===== src/rtl/oven_pkg.sv =====
// Shared oven command definitions: controller states, temperature/time codes
// and the time-code-to-seconds mapping used by the menu controller and the timer.
package oven_pkg;

  typedef enum logic [2:0] {
    IDLE,
    PREHEAT,
    COOK,
    PAUSE,
    DONE
  } state_t;

  typedef enum logic [1:0] {
    TEMP_OFF,
    TEMP_LOW,
    TEMP_MED,
    TEMP_HIGH
  } temp_code_t;

  typedef enum logic [1:0] {
    TIME_NONE,
    TIME_1,
    TIME_2,
    TIME_3
  } time_code_t;

  localparam int DEF_TIME1 = 30;
  localparam int DEF_TIME2 = 60;
  localparam int DEF_TIME3 = 120;

  function automatic int cook_secs(input logic [1:0] code, input int t1, input int t2,
                                   input int t3);
    case (code)
      TIME_1:  return t1;
      TIME_2:  return t2;
      TIME_3:  return t3;
      default: return 0;
    endcase
  endfunction

endpackage


===== src/rtl/oven_sec_tick.sv =====
// One-second prescaler: counts enabled clocks 0..TICKS_PER_SEC-1 and flags the last count.
module oven_sec_tick
  #(parameter int TICKS_PER_SEC = 100)
  (input  logic clk,
   input  logic rst_n,
   input  logic en,
   input  logic clr,
   output logic tick);

  localparam int CNT_W = $clog2(TICKS_PER_SEC);
  localparam logic [CNT_W-1:0] LAST = CNT_W'(TICKS_PER_SEC - 1);

  logic [CNT_W-1:0] count;

  always_ff @(posedge clk) begin
    if (!rst_n || clr) begin
      count <= '0;
    end else if (en) begin
      count <= (count == LAST) ? '0 : count + CNT_W'(1);
    end
  end

  // Reflects the count even while frozen; the owner only acts on it when enabled.
  assign tick = (count == LAST);

endmodule


===== src/rtl/oven_cook_timer.sv =====
// Cook execution controller: preheat, timed cook, door pause, cancel and
// completion buzzer, driven by the committed command from the menu controller.
module oven_cook_timer
  import oven_pkg::*;
  #(parameter int TICKS_PER_SEC     = 100,
    parameter int SEC_W             = 8,
    parameter int PREHEAT_PER_LEVEL = 10,
    parameter int TIME1             = DEF_TIME1,
    parameter int TIME2             = DEF_TIME2,
    parameter int TIME3             = DEF_TIME3,
    parameter int BUZZ_SECS         = 3)
  (input  logic             clk,
   input  logic             rst_n,
   input  logic             start,
   input  logic [1:0]       temp,
   input  logic [1:0]       temp_time,
   input  logic             door_open,
   input  logic             cancel,
   output logic [1:0]       heater,
   output logic             busy,
   output logic [SEC_W-1:0] remaining,
   output logic             done,
   output logic             buzzer,
   output logic             reject);

  localparam int BUZZ_W = (BUZZ_SECS < 2) ? 1 : $clog2(BUZZ_SECS + 1);
  localparam logic [SEC_W-1:0] ONE_SEC = SEC_W'(1);

  if (3 * PREHEAT_PER_LEVEL >= 2 ** SEC_W || TIME3 >= 2 ** SEC_W) begin : g_width_check
    $fatal(1, "oven_cook_timer: preheat or cook constant does not fit SEC_W");
  end

  state_t            state_q, state_d, ret_q, ret_d;
  logic [1:0]        temp_q, temp_d, time_q, time_d;
  logic [BUZZ_W-1:0] buzz_q, buzz_d;
  logic [SEC_W-1:0]  remaining_d;
  logic [1:0]        heater_d;
  logic              busy_d, done_d, buzzer_d, reject_d;
  logic              start_q, start_edge;
  logic              tick, tick_en, tick_clr;

  assign start_edge = start & ~start_q;

  oven_sec_tick #(.TICKS_PER_SEC(TICKS_PER_SEC)) u_sec_tick (
    .clk   (clk),
    .rst_n (rst_n),
    .en    (tick_en),
    .clr   (tick_clr),
    .tick  (tick)
  );

  always_ff @(posedge clk) begin
    if (!rst_n) begin
      state_q   <= IDLE;
      ret_q     <= IDLE;
      temp_q    <= '0;
      time_q    <= '0;
      buzz_q    <= '0;
      start_q   <= 1'b0;
      heater    <= '0;
      busy      <= 1'b0;
      remaining <= '0;
      done      <= 1'b0;
      buzzer    <= 1'b0;
      reject    <= 1'b0;
    end else begin
      state_q   <= state_d;
      ret_q     <= ret_d;
      temp_q    <= temp_d;
      time_q    <= time_d;
      buzz_q    <= buzz_d;
      start_q   <= start;
      heater    <= heater_d;
      busy      <= busy_d;
      remaining <= remaining_d;
      done      <= done_d;
      buzzer    <= buzzer_d;
      reject    <= reject_d;
    end
  end

  // Priority inside an active run: cancel, then door, then the second tick.
  always_comb begin
    state_d     = state_q;
    ret_d       = ret_q;
    temp_d      = temp_q;
    time_d      = time_q;
    buzz_d      = buzz_q;
    heater_d    = heater;
    busy_d      = busy;
    remaining_d = remaining;
    buzzer_d    = buzzer;
    done_d      = 1'b0;
    reject_d    = 1'b0;
    tick_en     = 1'b0;
    tick_clr    = 1'b0;

    if (state_q != IDLE && cancel) begin
      state_d     = IDLE;
      heater_d    = '0;
      remaining_d = '0;
      buzzer_d    = 1'b0;
      busy_d      = 1'b0;
      buzz_d      = '0;
      tick_clr    = 1'b1;
    end else begin
      case (state_q)
        IDLE: begin
          if (start_edge) begin
            if (temp != TEMP_OFF && temp_time != TIME_NONE && !door_open) begin
              state_d     = PREHEAT;
              temp_d      = temp;
              time_d      = temp_time;
              heater_d    = temp;
              busy_d      = 1'b1;
              remaining_d = SEC_W'(temp) * SEC_W'(PREHEAT_PER_LEVEL);
              tick_clr    = 1'b1;
            end else begin
              reject_d = 1'b1;
            end
          end
        end
        PREHEAT, COOK: begin
          if (door_open) begin
            state_d  = PAUSE;
            ret_d    = state_q;
            heater_d = '0;
          end else begin
            tick_en = 1'b1;
            if (tick) begin
              if (remaining == ONE_SEC) begin
                if (state_q == PREHEAT) begin
                  state_d     = COOK;
                  remaining_d = SEC_W'(cook_secs(time_q, TIME1, TIME2, TIME3));
                end else begin
                  state_d     = DONE;
                  remaining_d = '0;
                  heater_d    = '0;
                  done_d      = 1'b1;
                  buzzer_d    = 1'b1;
                  buzz_d      = BUZZ_W'(BUZZ_SECS);
                end
              end else begin
                remaining_d = remaining - ONE_SEC;
              end
            end
          end
        end
        PAUSE: begin
          if (!door_open) begin
            state_d  = ret_q;
            heater_d = temp_q;
          end
        end
        DONE: begin
          tick_en = 1'b1;
          if (tick) begin
            if (buzz_q <= BUZZ_W'(1)) begin
              state_d  = IDLE;
              buzz_d   = '0;
              buzzer_d = 1'b0;
              busy_d   = 1'b0;
            end else begin
              buzz_d = buzz_q - BUZZ_W'(1);
            end
          end
        end
        default: state_d = IDLE;
      endcase
    end
  end

endmodule

===== config.mk =====
export PLATFORM = ihp-sg13g2
export DESIGN_NAME = oven_cook_timer
export DESIGN_NICKNAME = d
export VERILOG_FILES = /design/src/rtl/oven_pkg.sv /design/src/rtl/oven_sec_tick.sv /design/src/rtl/oven_cook_timer.sv
export SDC_FILE = /design/constraint.sdc
export NUM_CORES = 1
export LEC_CHECK = 0
export BUFFER_PORTS_ARGS = -buffer_cell sg13g2_buf_2
export CAP_MARGIN = 30
export CELL_PAD_IN_SITES_DETAIL_PLACEMENT = 0
export CELL_PAD_IN_SITES_GLOBAL_PLACEMENT = 2
export CORE_ASPECT_RATIO = 0.8
export CORE_MARGIN = 22
export CORE_UTILIZATION = 41
export DETAILED_ROUTE_END_ITERATION = 10
export PLACE_DENSITY = 0.93
export SYNTH_ARGS = -nofsm -noshare
export SYNTH_HDL_FRONTEND = slang
export SYNTH_SLANG_ARGS = --single-unit

===== constraint.sdc =====
create_clock -name clk -period 3.7 [get_ports clk]
set_clock_uncertainty 0.2 [all_clocks]
set_input_delay 0 -clock clk [delete_from_list [all_inputs] [get_ports clk]]
set_output_delay 0 -clock clk [all_outputs]
set_load 0.05 [all_outputs]

===== ihp-sg13g2_excerpts/config.mk =====
# Excerpt of ihp-sg13g2/config.mk
# The design's config.mk overrides what is set with ?=.
export DONT_USE_CELLS += \
sg13g2_lgcp_1 \
sg13g2_sighold \
sg13g2_slgcp_1 \
sg13g2_dfrbp_2
export CORE_MARGIN ?= 17.5
export PLACE_DENSITY ?= 0.65
export MIN_ROUTING_LAYER    ?= Metal2
export MAX_ROUTING_LAYER    ?= Metal5

===== ihp-sg13g2_excerpts/tech.lef =====
# Excerpt of ihp-sg13g2/lef/sg13g2_tech.lef
LAYER Metal2
  TYPE ROUTING ;
  DIRECTION VERTICAL ;
  PITCH 0.48 ;
  WIDTH 0.20 ;
END Metal2
LAYER Metal3
  TYPE ROUTING ;
  DIRECTION HORIZONTAL ;
  PITCH 0.42 ;
  WIDTH 0.20 ;
END Metal3
LAYER Metal4
  TYPE ROUTING ;
  DIRECTION VERTICAL ;
  PITCH 0.48 ;
  WIDTH 0.20 ;
END Metal4
LAYER Metal5
  TYPE ROUTING ;
  DIRECTION HORIZONTAL ;
  PITCH 0.42 ;
  WIDTH 0.20 ;
END Metal5
# Excerpt of ihp-sg13g2/lef/sg13g2_stdcell.lef
SITE CoreSite
  CLASS CORE ;
  SIZE 0.48 BY 3.78 ;
END CoreSite

===== ihp-sg13g2_excerpts/setRC.tcl =====
# Excerpt of ihp-sg13g2/setRC.tcl
# Resistance in kohm and capacitance in pF, per um of wire. Final timing uses extracted values instead.
set_layer_rc -layer Metal2 -resistance 2.53519E-03 -capacitance 1.69121E-04
set_layer_rc -layer Metal3 -resistance 1.54329E-03 -capacitance 1.82832E-04
set_layer_rc -layer Metal4 -resistance 6.31424E-04 -capacitance 1.66454E-04
set_layer_rc -layer Metal5 -resistance 6.84051E-04 -capacitance 8.57431E-05
set_wire_rc -signal -resistance 2.07259E-03 -capacitance 1.73072E-04
set_wire_rc -clock -resistance 2.48603E-03 -capacitance 1.44812E-04

===== ihp-sg13g2_excerpts/cells.lib =====
/* An excerpt, not the whole library; the values are those that the flow read. Cells: for some kinds
   of gate, the type with the most total area after synthesis of run 1. Some cells of the worst
   setup path after layout of run 1 are included. Some of that path's arcs have their delay table,
   with only the index points near the path's slews and loads. Everything else is left out. */
/* ihp-sg13g2/lib/sg13g2_stdcell_typ_1p20V_25C.lib */
library (sg13g2_stdcell_typ_1p20V_25C) {
  delay_model : table_lookup;
  capacitive_load_unit (1,pf);
  leakage_power_unit : "1pW";
  time_unit : "1ns";
  voltage_unit : "1V";
  nom_temperature : 25;
  nom_voltage : 1.2;
  operating_conditions (sg13g2_stdcell_typ_1p20V_25C) {
    process : 1;
    temperature : 25;
    voltage : 1.2;
  }
  lu_table_template (TIMING_DELAY_7x7ds1) {
    variable_1 : input_net_transition;
    variable_2 : total_output_net_capacitance;
  }
  cell (sg13g2_a21oi_1) {
    area : 9.072;
    cell_leakage_power : 114.477;
    pin (Y) {
      direction : "output";
      function : "!((A1*A2)+B1)";
      max_capacitance : 0.3;
    }
    pin (A1) {
      direction : "input";
      capacitance : 0.00301392;
    }
    pin (A2) {
      direction : "input";
      capacitance : 0.00304949;
    }
    pin (B1) {
      direction : "input";
      capacitance : 0.00287829;
    }
  }
  cell (sg13g2_dfrbpq_1) {
    area : 48.9888;
    cell_leakage_power : 510.516;
    pin (Q) {
      direction : "output";
      function : "IQ";
      max_capacitance : 0.3;
      timing () {
        related_pin : "CLK";
        timing_sense : non_unate;
        timing_type : rising_edge;
        cell_fall (TIMING_DELAY_7x7ds1) {
          index_1 ("0.0186, 0.0966");
          index_2 ("0.0234, 0.039");
          values ( \
            "0.209118, 0.243731", \
            "0.246853, 0.281603" \
          );
        }
      }
    }
    pin (CLK) {
      direction : "input";
      capacitance : 0.00276968;
    }
    pin (D) {
      direction : "input";
      capacitance : 0.00141962;
    }
    pin (RESET_B) {
      direction : "input";
      capacitance : 0.00508666;
    }
    ff (IQ,IQN) {
      clear : "RESET_B'";
      clocked_on : "CLK";
      next_state : "D";
    }
  }
  cell (sg13g2_dlygate4sd3_1) {
    area : 16.3296;
    pin (X) {
      direction : "output";
      function : "A";
      max_capacitance : 0.3;
      timing () {
        related_pin : "A";
        timing_sense : positive_unate;
        timing_type : combinational;
        cell_fall (TIMING_DELAY_7x7ds1) {
          index_1 ("0.0186, 0.0966, 0.174");
          index_2 ("0.001, 0.0234, 0.039");
          values ( \
            "0.35893, 0.437052, 0.476526", \
            "0.402075, 0.480173, 0.51913", \
            "0.438218, 0.516379, 0.555918" \
          );
        }
      }
    }
    pin (A) {
      direction : "input";
      capacitance : 0.00150175;
    }
  }
  cell (sg13g2_nand3_1) {
    area : 9.072;
    cell_leakage_power : 87.1848;
    pin (Y) {
      direction : "output";
      function : "!(A*B*C)";
      max_capacitance : 0.3;
      timing () {
        related_pin : "C";
        timing_sense : negative_unate;
        timing_type : combinational;
        cell_fall (TIMING_DELAY_7x7ds1) {
          index_1 ("0.0966, 0.174");
          index_2 ("0.001, 0.0234");
          values ( \
            "0.0828929, 0.223763", \
            "0.099889, 0.250183" \
          );
        }
      }
    }
    pin (A) {
      direction : "input";
      capacitance : 0.00287977;
    }
    pin (B) {
      direction : "input";
      capacitance : 0.00300949;
    }
    pin (C) {
      direction : "input";
      capacitance : 0.00297917;
    }
  }
  cell (sg13g2_nor2_1) {
    area : 7.2576;
    cell_leakage_power : 82.9235;
    pin (Y) {
      direction : "output";
      function : "!(A+B)";
      max_capacitance : 0.3;
    }
    pin (A) {
      direction : "input";
      capacitance : 0.00304068;
    }
    pin (B) {
      direction : "input";
      capacitance : 0.00291906;
    }
  }
  cell (sg13g2_nor2_2) {
    area : 10.8864;
    pin (Y) {
      direction : "output";
      function : "!(A+B)";
      max_capacitance : 0.3;
      timing () {
        related_pin : "A";
        timing_sense : negative_unate;
        timing_type : combinational;
        cell_rise (TIMING_DELAY_7x7ds1) {
          index_1 ("0.0186, 0.0966");
          index_2 ("0.0234, 0.039");
          values ( \
            "0.106203, 0.15156", \
            "0.136898, 0.183051" \
          );
        }
      }
    }
    pin (A) {
      direction : "input";
      capacitance : 0.00580332;
    }
    pin (B) {
      direction : "input";
      capacitance : 0.00560432;
    }
  }
  cell (sg13g2_o21ai_1) {
    area : 9.072;
    cell_leakage_power : 126.64;
    pin (Y) {
      direction : "output";
      function : "!((A1+A2)*B1)";
      max_capacitance : 0.3;
    }
    pin (A1) {
      direction : "input";
      capacitance : 0.00337155;
    }
    pin (A2) {
      direction : "input";
      capacitance : 0.0033406;
    }
    pin (B1) {
      direction : "input";
      capacitance : 0.00320963;
    }
  }
  cell (sg13g2_or3_1) {
    area : 12.7008;
    pin (X) {
      direction : "output";
      function : "(A+B+C)";
      max_capacitance : 0.3;
      timing () {
        related_pin : "A";
        timing_sense : positive_unate;
        timing_type : combinational;
        cell_fall (TIMING_DELAY_7x7ds1) {
          index_1 ("0.0186, 0.0966");
          index_2 ("0.001, 0.0234");
          values ( \
            "0.132965, 0.207909", \
            "0.159973, 0.235072" \
          );
        }
      }
    }
    pin (A) {
      direction : "input";
      capacitance : 0.00259423;
    }
    pin (B) {
      direction : "input";
      capacitance : 0.00252763;
    }
    pin (C) {
      direction : "input";
      capacitance : 0.00240308;
    }
  }
}

* The excerpt's cells in the synthesized netlist of run 1
** Cells by type
- dfrbpq_1 :: number 34, area of all instances 1665.6 sq um
- a21oi_1 :: number 25, area of all instances 226.8 sq um
- o21ai_1 :: number 23, area of all instances 208.7 sq um
- nor2_1 :: number 23, area of all instances 166.9 sq um
- nand3_1 :: number 18, area of all instances 163.3 sq um
- or3_1 :: number 1, area of all instances 12.7 sq um
- nor2_2 :: number 1, area of all instances 10.9 sq um
- other types (28) :: number 112, area of all instances 1152.1 sq um
- all cells :: number 237, area of all instances 3607.0 sq um

* Worst setup path after layout of run 1, arc by arc
With extracted wires. A load is pins plus wire; the timer also models wire resistance, so a delay can differ from the table's value at that load.
** Start of the path
- Path kind :: register to register
- Clock arrival at the launching flip-flop :: 0.2294 ns
** Arc by arc
- dfrbpq_1 :: pins CLK -> Q, transitions rise -> fall, input wire delay 0.0000 ns, input slew 0.0423 ns, fanout 6, output load 0.0257 pF, arc delay 0.2254 ns
- or3_1 :: pins A -> X, transitions fall -> fall, input wire delay 0.0004 ns, input slew 0.0845 ns, fanout 3, output load 0.0221 pF, arc delay 0.2262 ns
- nor2_2 :: pins A -> Y, transitions fall -> rise, input wire delay 0.0002 ns, input slew 0.0950 ns, fanout 8, output load 0.0362 pF, arc delay 0.1739 ns
- nand3_1 :: pins C -> Y, transitions rise -> fall, input wire delay 0.0003 ns, input slew 0.1654 ns, fanout 1, output load 0.0038 pF, arc delay 0.1166 ns
- dlygate4sd3_1 :: pins A -> X, transitions fall -> fall, input wire delay 0.0000 ns, input slew 0.0752 ns, fanout 1, output load 0.0063 pF, arc delay 0.4088 ns
- a21oi_1 :: pins A1 -> Y, transitions fall -> rise, input wire delay 0.0001 ns, input slew 0.0460 ns, fanout 1, output load 0.0063 pF, arc delay 0.0878 ns
- dlygate4sd3_1 :: pins A -> X, transitions rise -> rise, input wire delay 0.0001 ns, input slew 0.0933 ns, fanout 1, output load 0.0073 pF, arc delay 0.4058 ns
** At the end point
- Arrival time :: 1.8751 ns
- Required time :: 3.6081 ns
- Path slack :: 1.7330 ns

==> summary.txt, run 1 <==
Worst setup path
  • Slowest Stage Delay on Critical Path: roughly 410 ps
  • R2r setup slk: ~1700 ps
  • Path depth of the worst reg2reg path: 6
  • Crit Path Class: reg2reg
  • Req. time, crit path: 3610 ps
  • Worst-path maximum fanout: 8
  • Setup crit start kind: flop
  • CP Cell Sequence: or3_1 -> nor2_2 -> nand3_1 -> dlygate4sd3_1 -> a21oi_1 -> dlygate4sd3_1
  • Crit path top cell by count: dlygate4sd3_1
  • R2R Path End: temp_q[0]
  • Worst path arrival time: 1880 ps
  • Crit. End Element: flop
  • Slowest stage cell, crit path: dlygate4sd3_1
  • Crit Reg-Reg Startpoint: state_q[0]

Floorplanning
  • Die Area: 19,000 sq um
  • Initial Utilization: between 40% and 50%
  • Site Rows: 22
  • IO Pins: 23
  • Chip width: 149 um
  • Core area: 8700 sq um
  • Tapcells inserted: 0
  • Height of the die: 128 um

Logic synthesis
  • Synth Cell Area: 3610 sq um
  • Avg Inst Size Synth: 15.2 sq um
  • Area share of the largest cell type after synthesis: 46.2%
  • Synth area leaders: dfrbpq_1 (46%), a21oi_1 (6.3%), o21ai_1 (5.8%)
  • #FFs+latches synth: 34
  • Synth Instances: roughly 240
  • Post-synthesis sequential area ratio: 46.2%
  • Post-synth top area cell: dfrbpq_1
  • Unique masters post-synth: 35
  • YS warnings: 1

Finish
  • Fillers: roughly 510
  • Post-Layout Cell Count: 328
  • Ant. Diodes: 0
  • Design Area, Final: approximately 4500 sq um
  • Area Overhead vs Synth: 25.4%
  • Share of post-route cells with drive strength above 1: 12.2%
  • Core Util, Final: between 50 and 60%
  • Commonest non-fill, non-tap cells in the layout: dfrbpq_1 (34), tiehi (34), a21oi_1 (25), nor2_1 (23), o21ai_1 (23)
  • Nets: 333

STA
  • FMAX: 508 MHz
  • Final min period: ~2000 ps
  • Final Hold Fails: 0
  • Crit share post-route: 53.2%
  • Setup TNS: 0 ps
  • Worst slew pin tran: just under 400 ps
  • Worst setup margin: 1730 ps
  • Max-fanout violation count: 0
  • Setup violators final: 0
  • Max-slew headroom: 84.2%
  • Pins Over Slew Limit: 0
  • RSZ-0062 raised after global routing: no

Power and ir drop
  • VDD IR max: 2.12 mV
  • Power per cell area: roughly 220 nW/um^2
  • P_leak: 0.281 uW

Status
  • Status: complete, no violations

Detailed routing
  • First-pass DRT Iterations: 4
  • DRC Markers: 0
  • Antenna-violating nets left: 0
  • DR vias/cell: 5.84
  • Wire length per cell: between 20 and 25 um
  • DR iter-0 viols: ~90
  • Via count: 1,914
  • Final wirelength: 7.35 mm

Global route
  • Via count of the first global-routing pass: 2,014
  • Tot GR Track Use: 5.70%
  • Largest net degree at the start of global routing: 9
  • Grt total ovfl: 0
  • First-pass GRT wire length: 12.0 mm
  • Initial antenna violation count: 0

Placed design
  • GP Congestion: 0.462
  • Placed Cells: a little under 300
  • Hpwl dp: 5.49 mm
  • Post-Place Worst Slack: 2030 ps
  • Area after DPL: approximately 4000 sq um
  • Port Buffers: 22

CTS
  • TritonCTS clock tree: done
  • CTS root buffer: buf_4
  • Post-CTS setup buffers: 0
  • H-tree depth: 3
  • Num CTS Buffers: 9
  • Clock sinks: 34
  • Worst-path clk slew: 40 ps
  • Worst skew pair latency: around 230 ps
  • CTS max path bufs: 2

Hold path
  • WHS Endpoint: ret_q[2]
  • Min-delay src: ret_q[2]
  • Worst Hold Class: reg2reg
  • Worst hold stages: 2

Job
  • Max_cap viols: 0
metal layers:
layer | part of all wire, % | routed length (um) | global-route usage, %
Metal5 | 0 | 0 | 0
Metal4 | 1.5 | 112 | 0
Metal3 | 45 | 3290 | 9.49
Metal2 | 54 | 3950 | 13.9
timing repair:
item | 4_1_cts | 5_1_grt
endpoints found under the hold margin | 25 | 0
hold buffers | 18 | 0
resized for setup | 0 | 0
setup endpoints to repair | 0 | 0
metrics by stage:
stage	hold WS, ps	total power (uW)
final	93.6	1020
after global routing	117	1070
after CTS	105	1020
after detailed placement	-26.7	815
after global placement	-30.6	817
after floorplan	-113	751
worst max-delay path, delay by kind of cell (launching register included):
kind,cells,cell delay (ps)
buffers and inverters,2,820
AOI/OAI and AO/OA,1,90
DFF,1,230
and+or+nand+nor,3,520
sequential cells by signal (all words and copies together), names as in the netlist:
register and count:
busy 1, buzz_q 2, buzzer 1, done 1, heater 2, reject 1, remaining 8, ret_q 3
start_q 1, state_q 3, temp_q 2, time_q 2, u_sec_tick.count 7
layout make-up:
class,instances,area [sq um],area share (%)
clock buffers,9,131,2.89
multi-input cells,185,1830,40.4
repair buffers,49,559,12.4
flip-flops and latches,34,1670,36.8
tie cells,34,247,5.46
clock inverters,6,32.7,0.722
inverters,11,59.9,1.32
logic make-up after synthesis:
group,after synthesis,synth area share [%]
xor+xnor,8,3.22
compound gates,55,14.6
mux,2,1.01
buf+inv,17,2.97
other cells,1,0.201
flops,34,46.2
simple gates,120,31.8
synthesized netlist by cell type:
cell type,n
a22oi_1,1
a21oi_1,25
nand3_1,18
nor2b_1,3
nor4_1,8
or2_1,3
and4_1,3
buf_1,4
and2_1,6
nand3b_1,4
or3_2,1
buf_2,2
a21oi_2,1
nand2_1,20
and3_1,3
inv_1,11
tiehi,1
a21o_1,3
nand4_1,8
nor3_1,5
a221oi_1,2
o21ai_1,23
nand2_2,1
dfrbpq_1,34
xor2_1,3
nor4_2,1
nor2_1,23
or4_1,2
or3_1,1
xnor2_1,5
nor3_2,3
mux2_1,2
or4_2,1
nor2_2,1
nand2b_1,5
where the power goes:
group	switching, uW	internal [uW]
clock	94.9	93.9
combinational	169	96.8
sequential	20.1	542
total	284	733
how the worst max path moves through the flow:
| stage | slack [ps] | from | endpoint |
|---|---|---|---|
| final | 1730 | state_q[0] | temp_q[0] |
| after global routing | 1650 | state_q[0] | temp_q[0] |
| after CTS | 1830 | state_q[0] | temp_q[0] |
| after detailed placement | 2030 | state_q[1] | state_q[2] |
| after global placement | 2070 | state_q[1] | state_q[2] |
| after floorplan | 2190 | remaining[1] | state_q[1] |
Note: power is estimated with default switching activity, not from simulation.
==> inputs of run 2 (changes only) <==
--- a/config.mk
+++ b/config.mk
@@ -11,9 +11,9 @@
 export CELL_PAD_IN_SITES_GLOBAL_PLACEMENT = 2
 export CORE_ASPECT_RATIO = 0.8
 export CORE_MARGIN = 22
-export CORE_UTILIZATION = 41
+export CORE_UTILIZATION = 38
 export DETAILED_ROUTE_END_ITERATION = 10
-export PLACE_DENSITY = 0.93
+export PLACE_DENSITY = 0.87
 export SYNTH_ARGS = -nofsm -noshare
 export SYNTH_HDL_FRONTEND = slang
 export SYNTH_SLANG_ARGS = --single-unit
==> constraint.sdc (replaced) <==
create_clock -name clk -period 2 [get_ports clk]
set_clock_uncertainty 0.2 [all_clocks]
set_input_delay 0 -clock clk [delete_from_list [all_inputs] [get_ports clk]]
set_output_delay 0 -clock clk [all_outputs]
set_load 0.05 [all_outputs]
==> summary.txt, run 2 (synthesis results as in run 1) <==
CTS
  • Resized cells post-CTS: 0 (unchanged)
  • CTS root buffer: buf_4 (unchanged)
  • Worst skew pair latency: 230 ps (about the same)
  • Worst-path clk slew: 40 ps (about the same)
  • Post-CTS setup buffers: 0 (unchanged)
  • Cts hold-fix bufs: 14 (was 18)
  • Num CTS Buffers: 9 (unchanged)
  • CTS max path bufs: 2 (unchanged)
  • H-tree depth: 3 (unchanged)
  • Clock sinks: 34 (unchanged)
  • TritonCTS clock tree: done (unchanged)

Detailed routing
  • Via count: 1,922 (was 1,914)
  • Final wirelength: 7.52 mm (was 7.35 mm)
  • First-pass DRT Iterations: 4 (unchanged)
  • Antenna-violating nets left: 0 (unchanged)
  • DRC Markers: 0 (unchanged)
  • DR vias/cell: 5.90 (was 5.84)
  • Wire length per cell: 23.1 um (was 22.4 um)
  • DR iter-0 viols: 58 (was 89)

STA
  • Final min period: 1780 ps (was 1970 ps)
  • Worst hold slack: 98.2 ps (was 93.6 ps)
  • RSZ-0062 raised after global routing: no (unchanged)
  • Max-slew headroom: 81.4% (was 84.2%)
  • Worst slew pin tran: 467 ps (was 397 ps)
  • Setup violators final: 0 (unchanged)
  • Worst setup margin: 221 ps (was 1730 ps)
  • Final Hold Fails: 0 (unchanged)
  • Pins Over Slew Limit: 0 (unchanged)
  • Crit share post-route: 88.9% (was 53.2%)
  • Setup TNS: 0 ps (unchanged)
  • FMAX: 562 MHz (was 508 MHz)
  • Max-fanout violation count: 0 (unchanged)

Floorplanning
  • IO Pins: 23 (unchanged)
  • Height of the die: 131 um (was 128 um)
  • Die Area: 20,100 sq um (was 19,000 sq um)
  • Core area: 9020 sq um (was 8700 sq um)
  • Site Rows: 22 (unchanged)
  • Tapcells inserted: 0 (unchanged)
  • Initial Utilization: 40.0% (was 41.5%)
  • Chip width: 153 um (was 149 um)

Finish
  • Share of post-route cells with drive strength above 1: 12.6% (was 12.2%)
  • Core Util, Final: 49.6% (was 52.0%)
  • Max reg flops: 8 (unchanged)
  • Top reg by flops: remaining (unchanged)
  • Area Overhead vs Synth: 24.0% (was 25.4%)
  • Nets: 331 (was 333)
  • Biggest regs: remaining x8, u_sec_tick.count x7 (unchanged)
  • Design Area, Final: 4470 sq um (was 4520 sq um)
  • Commonest non-fill, non-tap cells in the layout: dfrbpq_1 (34), tiehi (34), a21oi_1 (25) (was dfrbpq_1 (34), tiehi (34), a21oi_1 (25), nor2_1 (23), o21ai_1 (23))
  • Ant. Diodes: 0 (unchanged)

Worst setup path
  • CP Cell Sequence: buf_1 -> or3_1 -> nor2_2 -> nand3_1 -> dlygate4sd3_1 -> a21oi_1 (was or3_1 -> nor2_2 -> nand3_1 -> dlygate4sd3_1 -> a21oi_1 -> dlygate4sd3_1)
  • Crit. End Element: flop (unchanged)
  • Crit Path Class: reg2reg (unchanged)
  • Slowest Stage Delay on Critical Path: 410 ps (about the same)
  • Worst-path maximum fanout: 8 (unchanged)
  • Launch point of the worst path: state_q[1] (was state_q[0])
  • Setup crit start kind: flop (unchanged)
  • Slowest stage cell, crit path: dlygate4sd3_1 (unchanged)
  • Crit-path leading delay family: buffers and inverters (unchanged)
  • Crit Reg-Reg Startpoint: state_q[1] (was state_q[0])
  • Req. time, crit path: 1900 ps (was 3610 ps)
  • CP bufs+invs: 2 (unchanged)
  • Worst path arrival time: 1680 ps (was 1880 ps)

Placed design
  • Hpwl dp: 5.69 mm (was 5.49 mm)
  • Post-Place Worst Slack: 315 ps (was 2030 ps)
  • Port Buffers: 22 (unchanged)
  • GP Congestion: 0.491 (was 0.462)
  • Area after DPL: 4080 sq um (was 4060 sq um)

Global route
  • Largest net degree at the start of global routing: 9 (unchanged)
  • First-pass GRT wire length: 12.1 mm (was 12.0 mm)
  • Grt total ovfl: 0 (unchanged)
  • Initial antenna violation count: 0 (unchanged)
  • Tot GR Track Use: 5.39% (was 5.70%)
  • Via count of the first global-routing pass: 1,985 (was 2,014)

Hold path
  • Min-delay src: ret_q[2] (unchanged)
  • Worst Hold Class: reg2reg (unchanged)

Job
  • Max_cap viols: 0 (unchanged)

Power and ir drop
  • Power per cell area: 421 nW/um^2 (was 225 nW/um^2)
  • VDD IR max: 3.73 mV (was 2.12 mV)
  • P_leak: 0.301 uW (was 0.281 uW)

Status
  • Status: complete, no violations (unchanged)
## run 2: per-layer routing
metal | up-vias | global-route usage, % | routed length, um
Metal5 | - | 0 | 10
Metal4 | 2 | 0.137 | 148
Metal3 | 39 | 9.48 | 3560
Metal2 | 863 | 12.3 | 3800
Metal1 | 1018 | - | -
## run 2: worst paths after layout
check,end,cells past startpoint,slack (ps)
setup / recovery,temp_q[0],6,220
hold reg to reg,ret_q[2],2,100
setup reg to reg,temp_q[0],6,220
hold / removal,ret_q[2],2,100
## run 2: final cells by class
type	count	area, sq um
inverters	11	59.9
tie cells	34	247
repair buffers	47	510
flip-flops and latches	34	1670
clock buffers	9	131
fillers	549	4550
clock inverters	6	32.7
multi-input cells	185	1830
## run 2: worst reg2reg max path: stages (launching register included)
cell	delay, ps
dfrbpq_1	250
buf_1	170
or3_1	220
nor2_2	200
nand3_1	120
dlygate4sd3_1	410
a21oi_1	70
## run 2: per-stage QoR
stage               instances  total power (uW)
floorplan                 270              1390
global placement          297              1520
detailed placement        297              1520
CTS                       326              1890
global route              326              1970
finish                    326              1880
## run 2: power by group
group	internal, uW	total [uW]	switching, uW
Clock	174	346	172
Combinational	180	497	317
Sequential	1000	1040	38.1
==> inputs of run 3 (changes only) <==
--- a/config.mk
+++ b/config.mk
@@ -5,15 +5,16 @@
 export SDC_FILE = /design/constraint.sdc
 export NUM_CORES = 1
 export LEC_CHECK = 0
+export ABC_AREA = 1
 export BUFFER_PORTS_ARGS = -buffer_cell sg13g2_buf_2
 export CAP_MARGIN = 30
 export CELL_PAD_IN_SITES_DETAIL_PLACEMENT = 0
 export CELL_PAD_IN_SITES_GLOBAL_PLACEMENT = 2
 export CORE_ASPECT_RATIO = 0.8
 export CORE_MARGIN = 22
-export CORE_UTILIZATION = 38
+export CORE_UTILIZATION = 37
 export DETAILED_ROUTE_END_ITERATION = 10
-export PLACE_DENSITY = 0.87
+export PLACE_DENSITY = 0.88
 export SYNTH_ARGS = -nofsm -noshare
 export SYNTH_HDL_FRONTEND = slang
 export SYNTH_SLANG_ARGS = --single-unit
==> summary.txt, run 3 <==
Status
  • Status: complete, no violations (unchanged)

STA
  • Setup violators final: 0 (unchanged)
  • Worst slew pin tran: 355 ps (was 467 ps)
  • RSZ-0062 raised after global routing: no (unchanged)
  • Max-fanout violation count: 0 (unchanged)
  • Final Hold Fails: 0 (unchanged)
  • Crit share post-route: 93.8% (was 88.9%)
  • FMAX: 533 MHz (was 562 MHz)
  • Pins Over Slew Limit: 0 (unchanged)
  • Max-slew headroom: 85.8% (was 81.4%)
  • Final min period: 1880 ps (was 1780 ps)
  • Setup TNS: 0 ps (unchanged)

Worst setup path
  • Setup crit start kind: input port (was flop)
  • Crit. path cell count: 11 (was 6)
  • Crit path top cell by count: dlygate4sd3_1
  • CP Cell Sequence: dlygate4sd3_1 -> buf_2 -> nor2_1 -> dlygate4sd3_1 -> nor2b_2 -> nand3_1 -> nor2_2 -> buf_2 -> o21ai_1 -> a21oi_1 -> dlygate4sd3_1 (was buf_1 -> or3_1 -> nor2_2 -> nand3_1 -> dlygate4sd3_1 -> a21oi_1)
  • Slowest Stage Delay on Critical Path: 380 ps (was 410 ps)
  • Req. time, crit path: 1910 ps (was 1900 ps)
  • Crit-path leading delay family: buffers and inverters (unchanged)
  • Slowest stage cell, crit path: dlygate4sd3_1 (unchanged)
  • Launch point of the worst path: temp[1] (was state_q[1])
  • Crit. End Element: flop (unchanged)
  • Crit Reg-Reg Startpoint: state_q[1] (unchanged)
  • Worst-path maximum fanout: 5 (was 8)
  • Worst path arrival time: 1790 ps (was 1680 ps)
  • CP bufs+invs: 5 (was 2)
  • Path depth of the worst reg2reg path: 8 (was 6)
  • Crit Path Class: in2reg (was reg2reg)

Global route
  • Grt total ovfl: 0 (unchanged)
  • Largest net degree at the start of global routing: 9 (unchanged)
  • Via count of the first global-routing pass: 1,970 (was 1,985)
  • First-pass GRT wire length: 11.7 mm (was 12.1 mm)
  • Initial antenna violation count: 0 (unchanged)
  • Tot GR Track Use: 5.09% (was 5.39%)

CTS
  • Clock sinks: 34 (unchanged)
  • Num CTS Buffers: 9 (unchanged)
  • Worst-path clk slew: 40 ps (about the same)
  • Worst skew pair latency: 230 ps (about the same)
  • Resized cells post-CTS: 0 (unchanged)
  • H-tree depth: 3 (unchanged)
  • CTS root buffer: buf_4 (unchanged)
  • TritonCTS clock tree: done (unchanged)
  • CTS max path bufs: 2 (unchanged)

Floorplanning
  • Core area: 9810 sq um (was 9020 sq um)
  • Site Rows: 23 (was 22)
  • IO Pins: 23 (unchanged)
  • Die Area: 21,100 sq um (was 20,100 sq um)
  • Height of the die: 134 um (was 131 um)
  • Chip width: 157 um (was 153 um)
  • Tapcells inserted: 0 (unchanged)
  • Initial Utilization: 38.5% (was 40.0%)

Job
  • Max_cap viols: 0 (unchanged)

Logic synthesis
  • Unique masters post-synth: 24 (was 35)
  • Synth Cell Area: 3770 sq um (was 3610 sq um)
  • #FFs+latches synth: 34 (unchanged)
  • Avg Inst Size Synth: 13.1 sq um (was 15.2 sq um)
  • Area share of the largest cell type after synthesis: 44.1% (was 46.2%)
  • Synth Instances: 287 (was 237)
  • Top post-synthesis cells by count: nand2_1 (61), nor2_1 (52), dfrbpq_1 (34) (was dfrbpq_1 (34), a21oi_1 (25), nor2_1 (23), o21ai_1 (23), nand2_1 (20))
  • Synth area leaders: dfrbpq_1 (44%), nand2_1 (12%), nor2_1 (10%) (was dfrbpq_1 (46%), a21oi_1 (6.3%), o21ai_1 (5.8%))
  • Most used DFF post-synth: dfrbpq_1 (unchanged)
  • Most common cell in the netlist: nand2_1 (was dfrbpq_1)
  • YS warnings: 1 (unchanged)
  • Post-synth top area cell: dfrbpq_1 (unchanged)
  • Post-synthesis sequential area ratio: 44.1% (was 46.2%)

Finish
  • Fillers: 628 (was 549)
  • FF+latch area: 1670 sq um (unchanged)
  • Area Overhead vs Synth: 23.5% (was 24.0%)
  • Commonest non-fill, non-tap cell in the layout: nand2_1
  • Multi-input gate area in the final layout: 1880 sq um (was 1830 sq um)
  • Share of post-route cells with drive strength above 1: 15.6% (was 12.6%)
  • Biggest regs: remaining x8, u_sec_tick.count x7 (unchanged)
  • Commonest non-fill, non-tap cells in the layout: nand2_1 (61), nor2_1 (52), dfrbpq_1 (34), tiehi (34), inv_1 (33) (was dfrbpq_1 (34), tiehi (34), a21oi_1 (25))
  • Top reg by flops: remaining (unchanged)
  • Ant. Diodes: 0 (unchanged)
  • Max reg flops: 8 (unchanged)
  • Design Area, Final: 4660 sq um (was 4470 sq um)
  • Nets: 382 (was 331)

Hold path
  • Worst Hold Class: reg2reg (unchanged)
  • Worst hold stages: 2 (unchanged)
  • Min-delay src: u_sec_tick.count[5] (was ret_q[2])

Placed design
  • Area after DPL: 4210 sq um (was 4080 sq um)
  • Hpwl dp: 5.73 mm (was 5.69 mm)
  • GP Congestion: 0.484 (was 0.491)
  • Port Buffers: 22 (unchanged)

Detailed routing
  • First-pass DRT Iterations: 4 (unchanged)
  • DR iter-0 viols: 60 (was 58)
  • Via count: 1,915 (was 1,922)
  • Final wirelength: 7.34 mm (was 7.52 mm)
  • Antenna-violating nets left: 0 (unchanged)
  • DRC Markers: 0 (unchanged)
  • Wire length per cell: 19.5 um (was 23.1 um)
  • DR vias/cell: 5.08 (was 5.90)

Power and ir drop
  • Power per cell area: 524 nW/um^2 (was 421 nW/um^2)
  • P_leak: 0.335 uW (was 0.301 uW)
  • VDD IR max: 5.68 mV (was 3.73 mV)
[run 3: cell count changes in the layout (fill, tap and decap cells not counted), sizes merged, moves of 6 or more]
| cell | before | now |
|---|---|---|
| nand4 | 8 | 2 |
| nand2 | 21 | 70 |
| o21ai | 23 | 14 |
| nor2 | 24 | 57 |
| and2 | 6 | 0 |
| nor2b | 3 | 14 |
| inv | 17 | 39 |
| nor4 | 9 | 1 |
[run 3: power breakdown]
part	internal [uW]	switching (uW)
combinational	348	591
clock	174	175
sequential	1080	71.8
[run 3: kinds of logic after synthesis]
group                  share of synthesized area (%)
other                                          0.192
XOR/XNOR                                        3.08
AND/OR/NAND/NOR                                 37.5
buffers and inverters                           5.91
flip-flops                                      44.1
AO/OA/AOI/OAI                                   9.23
[run 3: path summary, 6_finish.rpt]
| path | to | slack [ps] |
|---|---|---|
| min | u_sec_tick.count[5] | 100 |
| max | time_q[1] | 120 |
| min reg2reg | u_sec_tick.count[5] | 100 |
| max reg2reg | u_sec_tick.count[3] | 260 |
[run 3: metrics by stage]
| stage | cells | hold slack (ps) | utilization [%] | setup WS [ps] | power [uW] |
|---|---|---|---|---|---|
| after floorplan | 320 | -117 | - | 638 | 1870 |
| after global placement | 343 | -43.7 | 43.0 | 592 | 2070 |
| after detailed placement | 343 | -39.6 | 43.0 | 568 | 2070 |
| after CTS | 374 | 106 | 47.3 | 59.0 | 2460 |
| after global routing | 377 | 121 | 47.5 | 59.3 | 2600 |
| final | 377 | 102 | 47.5 | 124 | 2440 |
[run 3: cell type report]
class	count	share of cell area [%]
Multi-Input combinational cell	217	40.3
Sequential cell	34	35.7
Tie cell	34	5.29
Inverter	33	4.32
Timing Repair Buffer	44	10.9
Clock buffer	9	2.80
Clock inverter	6	0.701
[run 3: layer usage]
layer   part of all wire (%)  wire length (um)  vias to the layer above  GRT usage (%)
Metal5                     0                 0                        -              0
Metal4                  0.72                53                        0              0
Metal3                    49              3600                       12           8.94
Metal2                    50              3680                      828           11.7
Metal1                     -                 -                     1075              -
[run 3: worst reg2reg max path: cells and delay by family, from the launching register on]
kind | cells | stage delay [ps]
buffers and inverters | 2 | 510
DFF | 1 | 220
and+or+nand+nor | 6 | 670
[run 3: repair_timing]
item,CTS,global route
hold buffers,16,0
hold endpoints to repair,34,0
setup buffers,0,3
endpoints found under the setup margin,0,1
